<file path="src/rtl/seg7_reg_display.sv">
// Time-multiplexed 8-digit hex display for a 32-bit register word, common-anode.
// Input is snapshotted once per scan frame so a digit never shows a mix of old and new nibbles.
module seg7_reg_display #(
    parameter int DIG_PERIOD = 100000,
    parameter bit BLANK_LZ   = 1'b1
) (
    input  logic        clk,
    input  logic        rstn,
    input  logic [31:0] data,
    input  logic [7:0]  dp_mask,
    input  logic        enable,
    output logic [7:0]  an,
    output logic [6:0]  seg,
    output logic        dp,
    output logic        frame_tick
);

    localparam int            PW       = (DIG_PERIOD > 1) ? $clog2(DIG_PERIOD) : 1;
    localparam logic [PW-1:0] PRE_LAST = PW'(DIG_PERIOD - 1);

    logic [PW-1:0] prescaler;
    logic          tick;
    logic          frame_end;
    logic [2:0]    idx;
    logic [31:0]   shadow_data;
    logic [7:0]    shadow_dp;

    logic [7:0]    an_p0;
    logic [6:0]    seg_p0;
    logic          dp_p0;
    logic [3:0]    nib_p0;
    logic          blank_p0;

    function automatic logic [6:0] hex_to_seg(input logic [3:0] nib);
        logic [6:0] s;
        case (nib)
            4'h0: s = 7'h40;
            4'h1: s = 7'h79;
            4'h2: s = 7'h24;
            4'h3: s = 7'h30;
            4'h4: s = 7'h19;
            4'h5: s = 7'h12;
            4'h6: s = 7'h02;
            4'h7: s = 7'h78;
            4'h8: s = 7'h00;
            4'h9: s = 7'h10;
            4'hA: s = 7'h08;
            4'hB: s = 7'h03;
            4'hC: s = 7'h46;
            4'hD: s = 7'h21;
            4'hE: s = 7'h06;
            default: s = 7'h0E;
        endcase
        return s;
    endfunction

    assign tick      = (prescaler == PRE_LAST);
    assign frame_end = tick && (idx == 3'd7);

    // Scan timing and frame snapshot
    always_ff @(posedge clk or negedge rstn) begin
        if (!rstn) begin
            prescaler   <= '0;
            idx         <= 3'd0;
            shadow_data <= 32'd0;
            shadow_dp   <= 8'd0;
            frame_tick  <= 1'b0;
        end else begin
            prescaler  <= tick ? '0 : prescaler + PW'(1);
            frame_tick <= frame_end;
            if (tick) begin
                idx <= idx + 3'd1;
            end
            if (frame_end) begin
                shadow_data <= data;
                shadow_dp   <= dp_mask;
            end
        end
    end

    // A digit is blank when it and every nibble above it are zero; digit 0 always shows.
    always_comb begin
        nib_p0   = shadow_data[{idx, 2'b00} +: 4];
        blank_p0 = BLANK_LZ && (idx != 3'd0) && ((shadow_data >> {idx, 2'b00}) == 32'd0);
        an_p0    = 8'hFF;
        seg_p0   = 7'h7F;
        dp_p0    = 1'b1;
        if (enable) begin
            an_p0  = ~(8'd1 << idx);
            seg_p0 = blank_p0 ? 7'h7F : hex_to_seg(nib_p0);
            dp_p0  = ~shadow_dp[idx];
        end
    end

    // Registered display drive
    always_ff @(posedge clk or negedge rstn) begin
        if (!rstn) begin
            an  <= 8'hFF;
            seg <= 7'h7F;
            dp  <= 1'b1;
        end else begin
            an  <= an_p0;
            seg <= seg_p0;
            dp  <= dp_p0;
        end
    end

endmodule

</file>
<file path="config.mk">
export PLATFORM = ihp-sg13g2
export DESIGN_NAME = seg7_reg_display
export DESIGN_NICKNAME = d
export VERILOG_FILES = /design/src/rtl/seg7_reg_display.sv
export SDC_FILE = /design/constraint.sdc
export NUM_CORES = 1
export LEC_CHECK = 0
export ABC_AREA = 0
export BUFFER_PORTS_ARGS = -buffer_cell sg13g2_buf_2
export CAP_MARGIN = 20
export CORE_UTILIZATION = 45
export CTS_CLUSTER_SIZE = 6
export DETAILED_ROUTE_END_ITERATION = 10
export GPL_TIMING_DRIVEN = 1
export PLACE_DENSITY_LB_ADDON = 0.3
export SYNTH_ARGS = -nofsm -noshare
export SYNTH_HDL_FRONTEND = slang
export SYNTH_SLANG_ARGS = --single-unit
</file>
<file path="constraint.sdc">
create_clock -name clk -period 1.36 [get_ports clk]
set_input_delay 0.068 -clock clk [delete_from_list [all_inputs] [get_ports clk]]
set_output_delay 0.068 -clock clk [all_outputs]
set_load 0.005 [all_outputs]
</file>
Word level (Yosys, flattened, before mapping)
Memory sizes are Yosys's and may differ from the RTL's.
Cells that the tools add are included.
Operators by class
  add/sub/neg operators: 2
  shifts and indexed selects: 3
  $lt $le $gt $ge: 1
  reduce and logical (&&, ||, !) cells: 4
  bitwise gates (word level): 2
  mux-type cells: 7
  equality and inequality tests: 2
Operators by type and width (count)
  32-bit zero test: 1
  32-bit by 6-bit indexed part select with 4-bit output: 1
  32-bit by 5-bit right shift with 32-bit output: 1
  17-bit by 1-bit adder with 17-bit output, second input constant: 1
  17-bit == test, second input constant: 1
  17-bit two-way mux: 1
  7-bit two-way mux: 2
  8-bit two-way mux: 1
  8-bit inverter: 1
  1-bit by 3-bit << shifter with 8-bit output, first input constant: 1
  3-bit by 4-bit < comparator with 1-bit output, second input constant: 1
  3-bit by 1-bit adder with 3-bit output, second input constant: 1
  1-bit binary-select mux with 3-bit select: 1
  3-bit == test, second input constant: 1
  3-bit nonzero test: 1
  1-bit logical AND: 2
  1-bit two-way mux: 2
  1-bit inverter: 1
Word-level totals
  bits in read-only memories: 112
  memories: 1
  flip-flop bits (word level): 77
  input port bits: 43
  output and inout bits: 17
Memory list
  (name not given): depth 16, width 7, rd ports 1, clocked after memory_dff 0, wr ports 0, line 36  | case (nib)

Depth between registers and ports, before layout
Gate-level depths: netlist (run 1).
  word-level depth: 5
  gate-level depth with buffers: 9
  depth with buffers taken out: 6

Worst setup path after synthesis (run 1)
Ideal clock, no wire load.
  path type: reg2reg
  from: register idx[0]
  to: register seg[1]
  required time: 1.222 ns
  stages on the path, launching flop included: 9
  period minus slack after synthesis: 1.472 ns
  library setup time: 0.138 ns
  path buffers: 2
  path slack: -0.112 ns
  arrival time: 1.334 ns
  cell sequence: dfrbpq_1 buf_4 mux4_1 mux2_1 buf_2 inv_1 nand2_1 nor4_1 nor3_1
Between the ends
  cells in the longest elaborated chain, start to end: 5
  elaborated cells between the ends (all ways): 8
  those cells by class: shift: 2; mux: 2; reduce/logical: 3; memory: 1
Ends and longest elaborated chain
  start, declared: line 24  | logic [2:0] idx;
  start signal, assigned: line 72  | idx <= idx + 3'd1;
  branches (longest 3 deep; another with memory read 16 x 7 bit)
  7-bit two-way mux (*): line 90  | seg_p0 = blank_p0 ? 7'h7F : hex_to_seg(nib_p0);
  7-bit two-way mux (*): line 88  | if (enable) begin
  end signal, assigned: line 103  | seg <= seg_p0;
  end, declared: line 13  | output logic [6:0] seg,
Every way passes the cells marked *.
A chain may end at the register's enable or synchronous reset.

Worst setup path in the final report (run 1)
  from: register prescaler[1]
  to: register shadow_data[10]
Between the ends
  cells in the longest elaborated chain, start to end: 2
Ends and longest elaborated chain
  start, declared: line 21  | logic [PW-1:0] prescaler;
  start signal, assigned: line 69  | prescaler <= tick ? '0 : prescaler + PW'(1);
  17-bit == test: line 57  | assign tick = (prescaler == PRE_LAST);
  1-bit logical AND: line 58  | assign frame_end = tick && (idx == 3'd7);
  end signal, assigned: line 75  | shadow_data <= data;
  end, declared: line 25  | logic [31:0] shadow_data;
Every way passes these cells.

==> results by group, run 1 <==
GRT
  – GRT Util Overall: 6.59%
  – Grt ovf: 0
  – Largest net degree at the start of global routing: 17
  – First-pass GRT wire length: 18.0 mm
  – Vias in the first global route: 2816
  – Initial antenna violation count: 0

Critical path
  – CP endpoint kind: flop
  – Worst path max stage delay: 190 ps
  – Worst path arrival time: 1540 ps
  – Largest fanout on the critical path: 8
  – Critical path class: flop to flop
  – Worst R2R End: shadow_data[10]$_DFFE_PN0P_
  – Crit-path cells: and4_1 -> and2_2 -> inv_2 -> nor4_2 -> nand4_1 -> buf_4 -> buf_4 -> mux2_1
  – Worst reg-to-reg setup slack: 30 ps
  – CP startpoint kind: flop
  – CP max-delay cell: and4_1
  – Worst reg2reg path depth: 8
  – Most numerous cell on the critical path: buf_4
  – Worst r2r src: prescaler[1]$_DFF_PN0_
  – CP required: 1570 ps

Cells and area
  – Fillers: 681
  – Layout area overhead: 32.6%
  – Share of cells above drive strength 1: a little under a quarter
  – Final #Nets: 508
  – Sequential Area: around 3800 um^2
  – Most common cell after layout, fill and taps aside: dfrbpq_1
  – Final design instance area without fill: 8730 um^2
  – Most frequent cells in the layout: dfrbpq_1 (72), buf_2 (69), buf_1 (56)
  – Fin util: between 60 and 70%
  – Multi-input combinational cell area: 2500 um^2
  – N_diodes: 0

Detailed routing
  – Routed vias/inst: about 5.5
  – Final WL: 11.4 mm
  – Final ANT Viol Nets: 0
  – DR WL/cell: 23.9 um
  – DRC viols: 0
  – Starting DRT DRC Count: between 150 and 200
  – Drt first pass iters: 4
  – Via Count: around 2.6k

Power
  – Leak: around 410 nW
  – Pwr dens: 573 nW/um^2
  – Max IR drop VDD: 11.4 mV

Run
  – # Max-Cap Violations: 0

Die
  – Initial core utilization: between 40% and 50%
  – Die Span Y: 156 um
  – Row count: 31
  – Core area: between 10000 and 15000 um^2
  – Well Taps: 0
  – Die area: 24300 um^2
  – Die Span X: 156 um
  – # IOs: 60

Place
  – Post-DP HPWL: 8.21 mm
  – IO buf count: 59
  – Pre-CTS setup slack: -0.507 ps
  – Dpl cell area: 7410 um^2
  – Routability cong.: 0.514

STA
  – Slew @ Worst Pin: 239 ps
  – Final Critical Period: roughly 1300 ps
  – Layout Skew: 5.14 ps
  – Hold WS: approximately 280 ps
  – Rel. slew slack: 90.5%
  – Final worst slack: 34.3 ps
  – Final worst-path cycle share: a little over nine tenths
  – Max frequency: 754 MHz
  – Max-fanout violation count: 1
  – Final Hold Vio Count: 0
  – Slew Limit Fails: 0
  – Final Setup Violations: 0
  – RSZ-0062 raised after global routing: yes

Synth
  – Syn Inst Count: 299
  – Synth Register Bits: 77
  – Distinct cells, synth: 30
  – Syn. warnings: 1
  – Syn avg cell area: approximately 22 um^2
  – Post-synth top flop: dfrbpq_1
  – Synth Cell Area: around 6600 um^2
  – Sequential cell area fraction in the yosys report: 57.3%
  – Post-synthesis net count: 342

Worst hold path
  – Worst hold path cell count: 1
  – Hold endpoint: prescaler[3]$_DFF_PN0_
  – Hold WC Path Type: flop to flop
  – Worst min-delay path startpoint: prescaler[3]$_DFF_PN0_

Clocking
  – Clock root cell: buf_4
  – CTS tree: built
  – Worst skew pair latency: 330 ps
  – CTS sink cnt: slightly below 80
  – H-tree Lvls: 4
  – Reg clk slew, reported paths: roughly 30 ps
  – CTS max path bufs: 2
  – Num CTS Buffers: 17

Run status
  – Failing checks: max-fanout violations
  – Status: finished, violations left
[cell usage after synthesis, drive strengths merged, types with 7 or more instances]
cell / number / area [um^2]
o21ai: 7 / 63.5
a21oi: 8 / 72.6
nand2: 20 / 149
mux4: 10 / 381
buf: 16 / 210
mux2: 45 / 816
xor2: 7 / 102
xnor2: 13 / 189
inv: 24 / 132
nor3: 12 / 116
nand2b: 7 / 63.5
nor4: 11 / 131
dfrbpq: 77 / 3770
nor2: 18 / 131
[logic make-up after synthesis]
logic type / count (synthesis) / synth area share [%]
muxes: 55 / 18.2
DFF: 77 / 57.3
and+or+nand+nor: 90 / 12.5
buffers and inverters: 40 / 5.21
AOI/OAI and AO/OA: 17 / 2.40
xor gates and xnor gates: 20 / 4.41
[power by group]
part	switching, mW	internal, mW
clock network	0.619	0.991
logic	0.102	0.174
registers	0.0322	3.08
[layout make-up]
class / instances / area share, %
Clock buffer: 29 / 5.49
Clock inverter: 3 / 0.187
Inverter: 24 / 1.52
Multi-Input combinational cell: 182 / 28.7
Sequential cell: 77 / 43.3
Timing Repair Buffer: 163 / 20.8
[stage by stage]
| stage | TNS [ps] | std cells | power [mW] |
|---|---|---|---|
| finish | 0 | 478 | 5.00 |
| global placement | 0 | 398 | 3.34 |
| detailed placement | -0.507 | 398 | 3.34 |
| global route | -749 | 478 | 5.16 |
| CTS | 0 | 472 | 5.04 |
| floorplan | -1660 | 299 | 3.22 |
[critical path: cells and delay by family (launching register included)]
| family | cells | cell delay, ps |
|---|---|---|
| flops | 1 | 180 |
| buf+inv | 3 | 300 |
| mux | 1 | 140 |
| simple gates | 4 | 600 |
[sequential cells by signal, summed over array words and instances, names as in the netlist]
register,flops
dp,1
shadow_data,32
prescaler,17
seg,7
idx,3
frame_tick,1
an,8
shadow_dp,8
[timing repair]
item | CTS | global route
setup buffers | 0 | 6
hold buffers | 42 | 0
setup endpoints to repair | 2 | 51
pin swaps | 0 | 10
gates resized for setup | 2 | 15
hold endpoints to repair | 57 | 0
[layer usage]
| layer | routed length [um] | part of all wire, % | GRT usage, % | up-vias |
|---|---|---|---|---|
| Metal4 | 199 | 1.7 | 0.132 | 0 |
| Metal2 | 6230 | 55 | 16.6 | 1165 |
| Metal1 | - | - | - | 1450 |
| Metal5 | 0 | 0 | 0 | - |
| Metal3 | 4980 | 44 | 10.3 | 26 |
[how the worst max path moves through the flow]
| stage | startpoint | endpoint | slack (ps) | cells past startpoint |
|---|---|---|---|---|
| after floorplan | prescaler[10]$_DFF_PN0_ | shadow_data[29]$_DFFE_PN0P_ | -40 | 8 |
| after global routing | prescaler[1]$_DFF_PN0_ | shadow_data[10]$_DFFE_PN0P_ | -40 | 8 |
| final | prescaler[1]$_DFF_PN0_ | shadow_data[10]$_DFFE_PN0P_ | 30 | 8 |
| after global placement | prescaler[3]$_DFF_PN0_ | prescaler[16]$_DFF_PN0_ | 60 | 6 |
| after detailed placement | idx[0]$_DFFE_PN0P_ | seg[1]$_DFF_PN1_ | -0.5 | 8 |
| after CTS | prescaler[3]$_DFF_PN0_ | prescaler[12]$_DFF_PN0_ | 4 | 8 |
Note: power is estimated with default switching activity, not from simulation.
==> run 2: changes to the inputs <==
--- a/config.mk
+++ b/config.mk
@@ -8,10 +8,11 @@
 export ABC_AREA = 0
 export BUFFER_PORTS_ARGS = -buffer_cell sg13g2_buf_2
 export CAP_MARGIN = 20
-export CORE_UTILIZATION = 45
+export CORE_UTILIZATION = 40
 export CTS_CLUSTER_SIZE = 6
 export DETAILED_ROUTE_END_ITERATION = 10
 export GPL_TIMING_DRIVEN = 1
+export HOLD_SLACK_MARGIN = 0.03
 export PLACE_DENSITY_LB_ADDON = 0.3
 export SYNTH_ARGS = -nofsm -noshare
 export SYNTH_HDL_FRONTEND = slang
==> results by group, run 2 (same netlist as run 1, synthesis figures left out) <==
Run status
  – Status: finished, violations left (unchanged)
  – Failing checks: max-fanout violations, negative setup slack (was max-fanout violations)

Place
  – Number of placed cells counting well taps: 396 (was 398)
  – Routability cong.: 0.496 (was 0.514)
  – Post-DP HPWL: 8.66 mm (was 8.21 mm)
  – IO buf count: 59 (unchanged)

GRT
  – GRT Util Overall: 6.34% (was 6.59%)
  – Vias in the first global route: 2970 (was 2816)
  – Initial antenna violation count: 0 (unchanged)
  – Grt ovf: 0 (unchanged)
  – First-pass GRT wire length: 19.0 mm (was 18.0 mm)
  – Largest net degree at the start of global routing: 17 (unchanged)

Detailed routing
  – Routed vias/inst: 5.64 (was 5.53)
  – Metal4 WL: 103 um (was 199 um)
  – Starting DRT DRC Count: 144 (was 199)
  – Routed wl Metal3: 5.27 mm (was 4.98 mm)
  – Final WL: 11.9 mm (was 11.4 mm)
  – Drt first pass iters: 4 (unchanged)
  – Metal2 WL: 6.58 mm (was 6.23 mm)
  – Final ANT Viol Nets: 0 (unchanged)
  – Via Count: 2689 (was 2641)
  – DR WL/cell: 25.0 um (was 23.9 um)
  – DRC viols: 0 (unchanged)
  – Top Metal Used: Metal4 (unchanged)

Critical path
  – Worst path max stage delay: 190 ps (about the same)
  – CP startpoint kind: flop (unchanged)
  – CP endpoint kind: flop (unchanged)
  – Largest fanout on the critical path: 8 (unchanged)
  – Worst r2r src: prescaler[3]$_DFF_PN0_ (was prescaler[1]$_DFF_PN0_)
  – Worst R2R End: shadow_data[12]$_DFFE_PN0P_ (was shadow_data[10]$_DFFE_PN0P_)
  – Crit-path cells: and4_1 -> and2_2 -> inv_2 -> nor4_2 -> nand4_1 -> buf_2 -> buf_8 -> buf_16 -> mux2_1 (was and4_1 -> and2_2 -> inv_2 -> nor4_2 -> nand4_1 -> buf_4 -> buf_4 -> mux2_1)
  – Worst reg2reg path depth: 9 (was 8)
  – Critical path class: flop to flop (unchanged)
  – Worst path arrival time: 1580 ps (was 1540 ps)
  – Worst reg-to-reg setup slack: -7 ps (was 30 ps)
  – CP max-delay cell: dfrbpq_2 (was and4_1)
  – CP required: 1570 ps (about the same)

Die
  – # IOs: 60 (unchanged)
  – Core area: 15900 um^2 (was 14100 um^2)
  – Initial core utilization: 41.3% (was 46.6%)
  – Die area: 26700 um^2 (was 24300 um^2)
  – Die Span Y: 163 um (was 156 um)
  – Die Span X: 163 um (was 156 um)
  – Well Taps: 0 (unchanged)
  – Row count: 33 (was 31)

Cells and area
  – Final #Nets: 507 (was 508)
  – Multi-input combinational cell area: 2510 um^2 (was 2500 um^2)
  – Biggest regs: shadow_data: 32 flops, prescaler: 17 flops (unchanged)
  – Fin util: 55.3% (was 61.8%)
  – Most frequent cells in the layout: dfrbpq_1 (72), buf_2 (71), buf_1 (48) (was dfrbpq_1 (72), buf_2 (69), buf_1 (56))
  – Fillers: 848 (was 681)
  – Most common cell after layout, fill and taps aside: dfrbpq_1 (unchanged)
  – Largest reg by FF count: shadow_data (unchanged)
  – N_diodes: 0 (unchanged)
  – Share of cells above drive strength 1: 24.5% (was 22.8%)
  – Layout area overhead: 33.9% (was 32.6%)
  – Sequential Area: 3780 um^2 (unchanged)
  – Max reg flops: 32 (unchanged)
  – Final non-filler cell total: 477 (was 478)

Clocking
  – Worst skew pair latency: 330 ps (about the same)
  – H-tree Lvls: 4 (unchanged)
  – Num CTS Buffers: 17 (unchanged)
  – Clock root cell: buf_4 (unchanged)
  – CTS sink cnt: 77 (unchanged)
  – CTS tree: built (unchanged)
  – Reg clk slew, reported paths: 30 ps (about the same)
  – CTS max path bufs: 2 (unchanged)

STA
  – Rel. slew slack: 90.6% (was 90.5%)
  – RSZ-0062 raised after global routing: yes (unchanged)
  – Max frequency: 731 MHz (was 754 MHz)
  – Final worst-path cycle share: 101% (was 97.5%)
  – Final Setup Violations: 1 (was 0)
  – Final Critical Period: 1370 ps (was 1330 ps)
  – Final worst slack: -7.29 ps (was 34.3 ps)
  – Final Hold Vio Count: 0 (unchanged)
  – Max-fanout violation count: 1 (unchanged)
  – Layout Skew: 5.04 ps (was 5.14 ps)
  – Slew Limit Fails: 0 (unchanged)
  – Slew @ Worst Pin: 236 ps (was 239 ps)
  – Hold WS: 291 ps (was 282 ps)

Worst hold path
  – Worst min-delay path startpoint: data[2] (was prescaler[3]$_DFF_PN0_)
  – Hold WC Path Type: input port to flop (was flop to flop)
  – Hold endpoint: shadow_data[2]$_DFFE_PN0P_ (was prescaler[3]$_DFF_PN0_)
  – Worst hold path cell count: 3 (was 1)

Power
  – NetSw: 0.743 mW (was 0.753 mW)
  – Comb pwr share: 5.6% (was 5.5%)
  – Clock share of power: 32.0% (was 32.2%)
  – Leak: 511 nW (was 408 nW)
  – P_int: 4.25 mW (about the same)
  – Seq pwr share: 62.4% (was 62.3%)
  – Pwr dens: 567 nW/um^2 (was 573 nW/um^2)
  – Switch share: 14.9% (was 15.0%)
  – Max IR drop VDD: 4.79 mV (was 11.4 mV)

Run
  – # Max-Cap Violations: 0 (unchanged)
-- run 2: changes by cell type in the layout (fill, tap and decap cells not counted), sizes merged --
cell,before,now
buf,150,149
-- run 2: critical path, delay by kind of cell, from the launching register on --
family | cells | cell delay [ps]
buffers and inverters | 4 | 310
DFF | 1 | 190
muxes | 1 | 140
and+or+nand+nor | 4 | 580
-- run 2: area by class of cell --
type	count	share of cell area, %
clock inverters	3	0.185
multi-input cells	182	28.5
flip-flops and latches	77	42.9
inverters	24	1.50
clock buffers	29	5.44
repair buffers	162	21.5
-- run 2: through the flow --
step	worst slack, ps	TNS [ps]	power [mW]	instance area (um^2)
after floorplan	-41.6	-1660	3.22	6590
after global placement	11.0	0	3.34	7390
after detailed placement	-17.3	-32.3	3.34	7390
after CTS	-2.62	-2.62	5.02	8620
after global routing	-56.2	-1570	5.16	8810
final	-7.29	-7.29	5.00	8810
-- run 2: power by group through the flow --
| stage | Combinational (mW) | Sequential (mW) | Clock [mW] |
|---|---|---|---|
| finish | 0.278 | 3.12 | 1.60 |
| global route | 0.304 | 3.13 | 1.73 |
| CTS | 0.272 | 3.12 | 1.63 |
| detailed placement | 0.198 | 3.15 | 0 |
| global placement | 0.195 | 3.15 | 0 |
| floorplan | 0.0883 | 3.13 | 0 |
-- run 2: worst max-delay path by stage --
stage	start	end
after global routing	prescaler[3]$_DFF_PN0_	shadow_data[12]$_DFFE_PN0P_
final	prescaler[3]$_DFF_PN0_	shadow_data[12]$_DFFE_PN0P_
after detailed placement	idx[0]$_DFFE_PN0P_	seg[1]$_DFF_PN1_
after global placement	prescaler[10]$_DFF_PN0_	shadow_data[10]$_DFFE_PN0P_
after floorplan	prescaler[10]$_DFF_PN0_	shadow_data[29]$_DFFE_PN0P_
after CTS	idx[0]$_DFFE_PN0P_	seg[0]$_DFF_PN1_
-- run 2: repair_timing --
action | 4_1_cts | 5_1_grt
setup endpoints to repair | 24 | 52
hold buffers | 42 | 0
hold endpoints to repair | 60 | 0
pin swaps | 1 | 3
resized for setup | 0 | 30
setup buffers | 5 | 2
-- run 2: per-layer routing --
metal,track usage [%],up-vias
Metal1,-,1450
Metal2,16.2,1218
Metal3,9.85,21
Metal4,0,0
Metal5,0,-
==> run 3: changes to the inputs <==
--- a/config.mk
+++ b/config.mk
@@ -14,6 +14,7 @@
 export GPL_TIMING_DRIVEN = 1
 export HOLD_SLACK_MARGIN = 0.03
 export PLACE_DENSITY_LB_ADDON = 0.3
+export RECOVER_POWER = 25
 export SYNTH_ARGS = -nofsm -noshare
 export SYNTH_HDL_FRONTEND = slang
 export SYNTH_SLANG_ARGS = --single-unit
==> results by group, run 3 (same netlist as run 1, synthesis figures left out) <==
Cells and area
  – Final design instance area without fill: 8810 um^2 (about the same)
  – Largest reg by FF count: shadow_data (unchanged)
  – Final #Nets: 507 (unchanged)
  – Share of cells above drive strength 1: 24.3% (was 24.5%)
  – Most common cell after layout, fill and taps aside: dfrbpq_1 (unchanged)
  – Biggest regs: shadow_data: 32 flops, prescaler: 17 flops (unchanged)
  – Fin util: 55.3% (about the same)
  – N_diodes: 0 (unchanged)
  – Most frequent cells in the layout: dfrbpq_1 (72), buf_2 (70), buf_1 (49) (was dfrbpq_1 (72), buf_2 (71), buf_1 (48))
  – Layout area overhead: 33.8% (was 33.9%)
  – Max reg flops: 32 (unchanged)

Critical path
  – Critical path class: flop to flop (unchanged)
  – Largest fanout on the critical path: 8 (unchanged)
  – Worst path arrival time: 1580 ps (about the same)
  – CP startpoint kind: flop (unchanged)
  – Worst reg2reg path depth: 9 (unchanged)
  – Worst reg-to-reg setup slack: -7 ps (about the same)
  – Worst R2R End: shadow_data[12]$_DFFE_PN0P_ (unchanged)
  – Worst r2r src: prescaler[3]$_DFF_PN0_ (unchanged)
  – CP endpoint kind: flop (unchanged)
  – CP required: 1570 ps (about the same)
  – CP endpoint: shadow_data[12]$_DFFE_PN0P_ (unchanged)
  – Crit. Startpoint: prescaler[3]$_DFF_PN0_ (unchanged)

Clocking
  – H-tree Lvls: 4 (unchanged)
  – Worst skew pair latency: 330 ps (about the same)
  – CTS sink cnt: 77 (unchanged)
  – CTS tree: built (unchanged)
  – Clock root cell: buf_4 (unchanged)
  – CTS max path bufs: 2 (unchanged)
  – Num CTS Buffers: 17 (unchanged)
  – Reg clk slew, reported paths: 30 ps (about the same)

Detailed routing
  – Routed vias/inst: 5.64 (about the same)
  – DRC viols: 0 (unchanged)
  – Drt first pass iters: 4 (unchanged)
  – Metal2 WL: 6.58 mm (unchanged)
  – Starting DRT DRC Count: 133 (was 144)
  – Via Count: 2691 (was 2689)
  – DR WL/cell: 25.0 um (unchanged)
  – Final ANT Viol Nets: 0 (unchanged)
  – Routed wl Metal3: 5.27 mm (about the same)
  – Metal4 WL: 103 um (unchanged)
  – Final WL: 11.9 mm (unchanged)

Place
  – Dpl cell area: 7390 um^2 (unchanged)
  – Routability cong.: 0.496 (unchanged)
  – IO buf count: 59 (unchanged)
  – Post-DP HPWL: 8.66 mm (unchanged)

Die
  – Core area: 15900 um^2 (unchanged)
  – Die area: 26700 um^2 (unchanged)
  – Die Span Y: 163 um (unchanged)
  – Well Taps: 0 (unchanged)
  – Initial core utilization: 41.3% (unchanged)
  – # IOs: 60 (unchanged)
  – Row count: 33 (unchanged)
  – Die Span X: 163 um (unchanged)

STA
  – Final Critical Period: 1370 ps (about the same)
  – Setup TNS: -7.21 ps (was -7.29 ps)
  – Slew @ Worst Pin: 236 ps (unchanged)
  – Final Setup Violations: 1 (unchanged)
  – Max frequency: 731 MHz (about the same)
  – Max-fanout violation count: 1 (unchanged)
  – Hold WS: 291 ps (about the same)
  – RSZ-0062 raised after global routing: yes (unchanged)
  – Final worst slack: -7.21 ps (was -7.29 ps)
  – Layout Skew: 5.00 ps (was 5.04 ps)
  – Rel. slew slack: 90.6% (unchanged)
  – Final Hold Vio Count: 0 (unchanged)
  – Slew Limit Fails: 0 (unchanged)
  – Final worst-path cycle share: 101% (about the same)

Run status
  – Failing checks: max-fanout violations, negative setup slack (unchanged)
  – Status: finished, violations left (unchanged)

GRT
  – Largest net degree at the start of global routing: 17 (unchanged)
  – First-pass GRT wire length: 19.0 mm (unchanged)
  – Initial antenna violation count: 0 (unchanged)
  – Grt ovf: 0 (unchanged)
  – GRT Util Overall: 6.34% (unchanged)
  – Vias in the first global route: 2970 (unchanged)

Power
  – Design Power: 4.99 mW (was 5.00 mW)
  – Max IR drop VDD: 4.79 mV (about the same)
  – Pwr dens: 567 nW/um^2 (about the same)
  – Leak: 511 nW (about the same)

Worst hold path
  – Worst hold path cell count: 3 (unchanged)
  – Hold WC Path Type: input port to flop (unchanged)

Run
  – # Max-Cap Violations: 0 (unchanged)
## run 3: changes by cell type in the layout (fill, tap and decap cells not counted)
cell,change
buf_1,+1
buf_2,-1
## run 3: final cells by class
cell class	count	area (um^2)
Clock buffer	29	479
Clock inverter	3	16.3
Fill cell	847	7120
Inverter	24	132
Multi-Input combinational cell	182	2510
Sequential cell	77	3780
Timing Repair Buffer	162	1890
## run 3: routing by layer
metal   up-vias  global-route usage (%)  part of all wire, %
Metal1     1450                       -                    -
Metal2     1220                    16.2                   55
Metal3       21                    9.85                   44
Metal4        0                       0                 0.86
Metal5        -                       0                    0
## run 3: worst min path at each step
stage	start	endpoint	slack, ps
global placement	data[3]	shadow_data[3]$_DFFE_PN0P_	260
floorplan	enable	seg[6]$_DFF_PN1_	160
CTS	data[11]	shadow_data[11]$_DFFE_PN0P_	260
detailed placement	data[2]	shadow_data[2]$_DFFE_PN0P_	260
finish	data[2]	shadow_data[2]$_DFFE_PN0P_	290
global route	data[28]	shadow_data[28]$_DFFE_PN0P_	260
## run 3: through the flow
step / setup WS (ps) / std cells
6_report: -7.21 / 477
5_1_grt: -56.2 / 477
3_5_place_dp: -17.3 / 396
4_1_cts: -2.62 / 475
3_3_place_gp: 11.0 / 396
2_1_floorplan: -41.6 / 299
## run 3: worst max-delay path: stages, from the launching register on
cell,delay [ps]
dfrbpq_2,190
and4_1,190
and2_2,120
inv_2,30
nor4_2,150
nand4_1,120
buf_2,110
buf_8,90
buf_16,80
mux2_1,140
## run 3: repair_timing
| item | 4_1_cts | 5_1_grt |
|---|---|---|
| setup endpoints to repair | 24 | 52 |
| pin swaps | 1 | 3 |
| setup buffers | 5 | 2 |
| endpoints found under the hold margin | 60 | 0 |
| hold buffers | 42 | 0 |
| resized for setup | 0 | 30 |
## run 3: report_power, final
group	switching (mW)	total [mW]	internal (mW)
Combinational	0.103	0.278	0.175
Clock	0.606	1.60	0.991
Sequential	0.0340	3.12	3.09
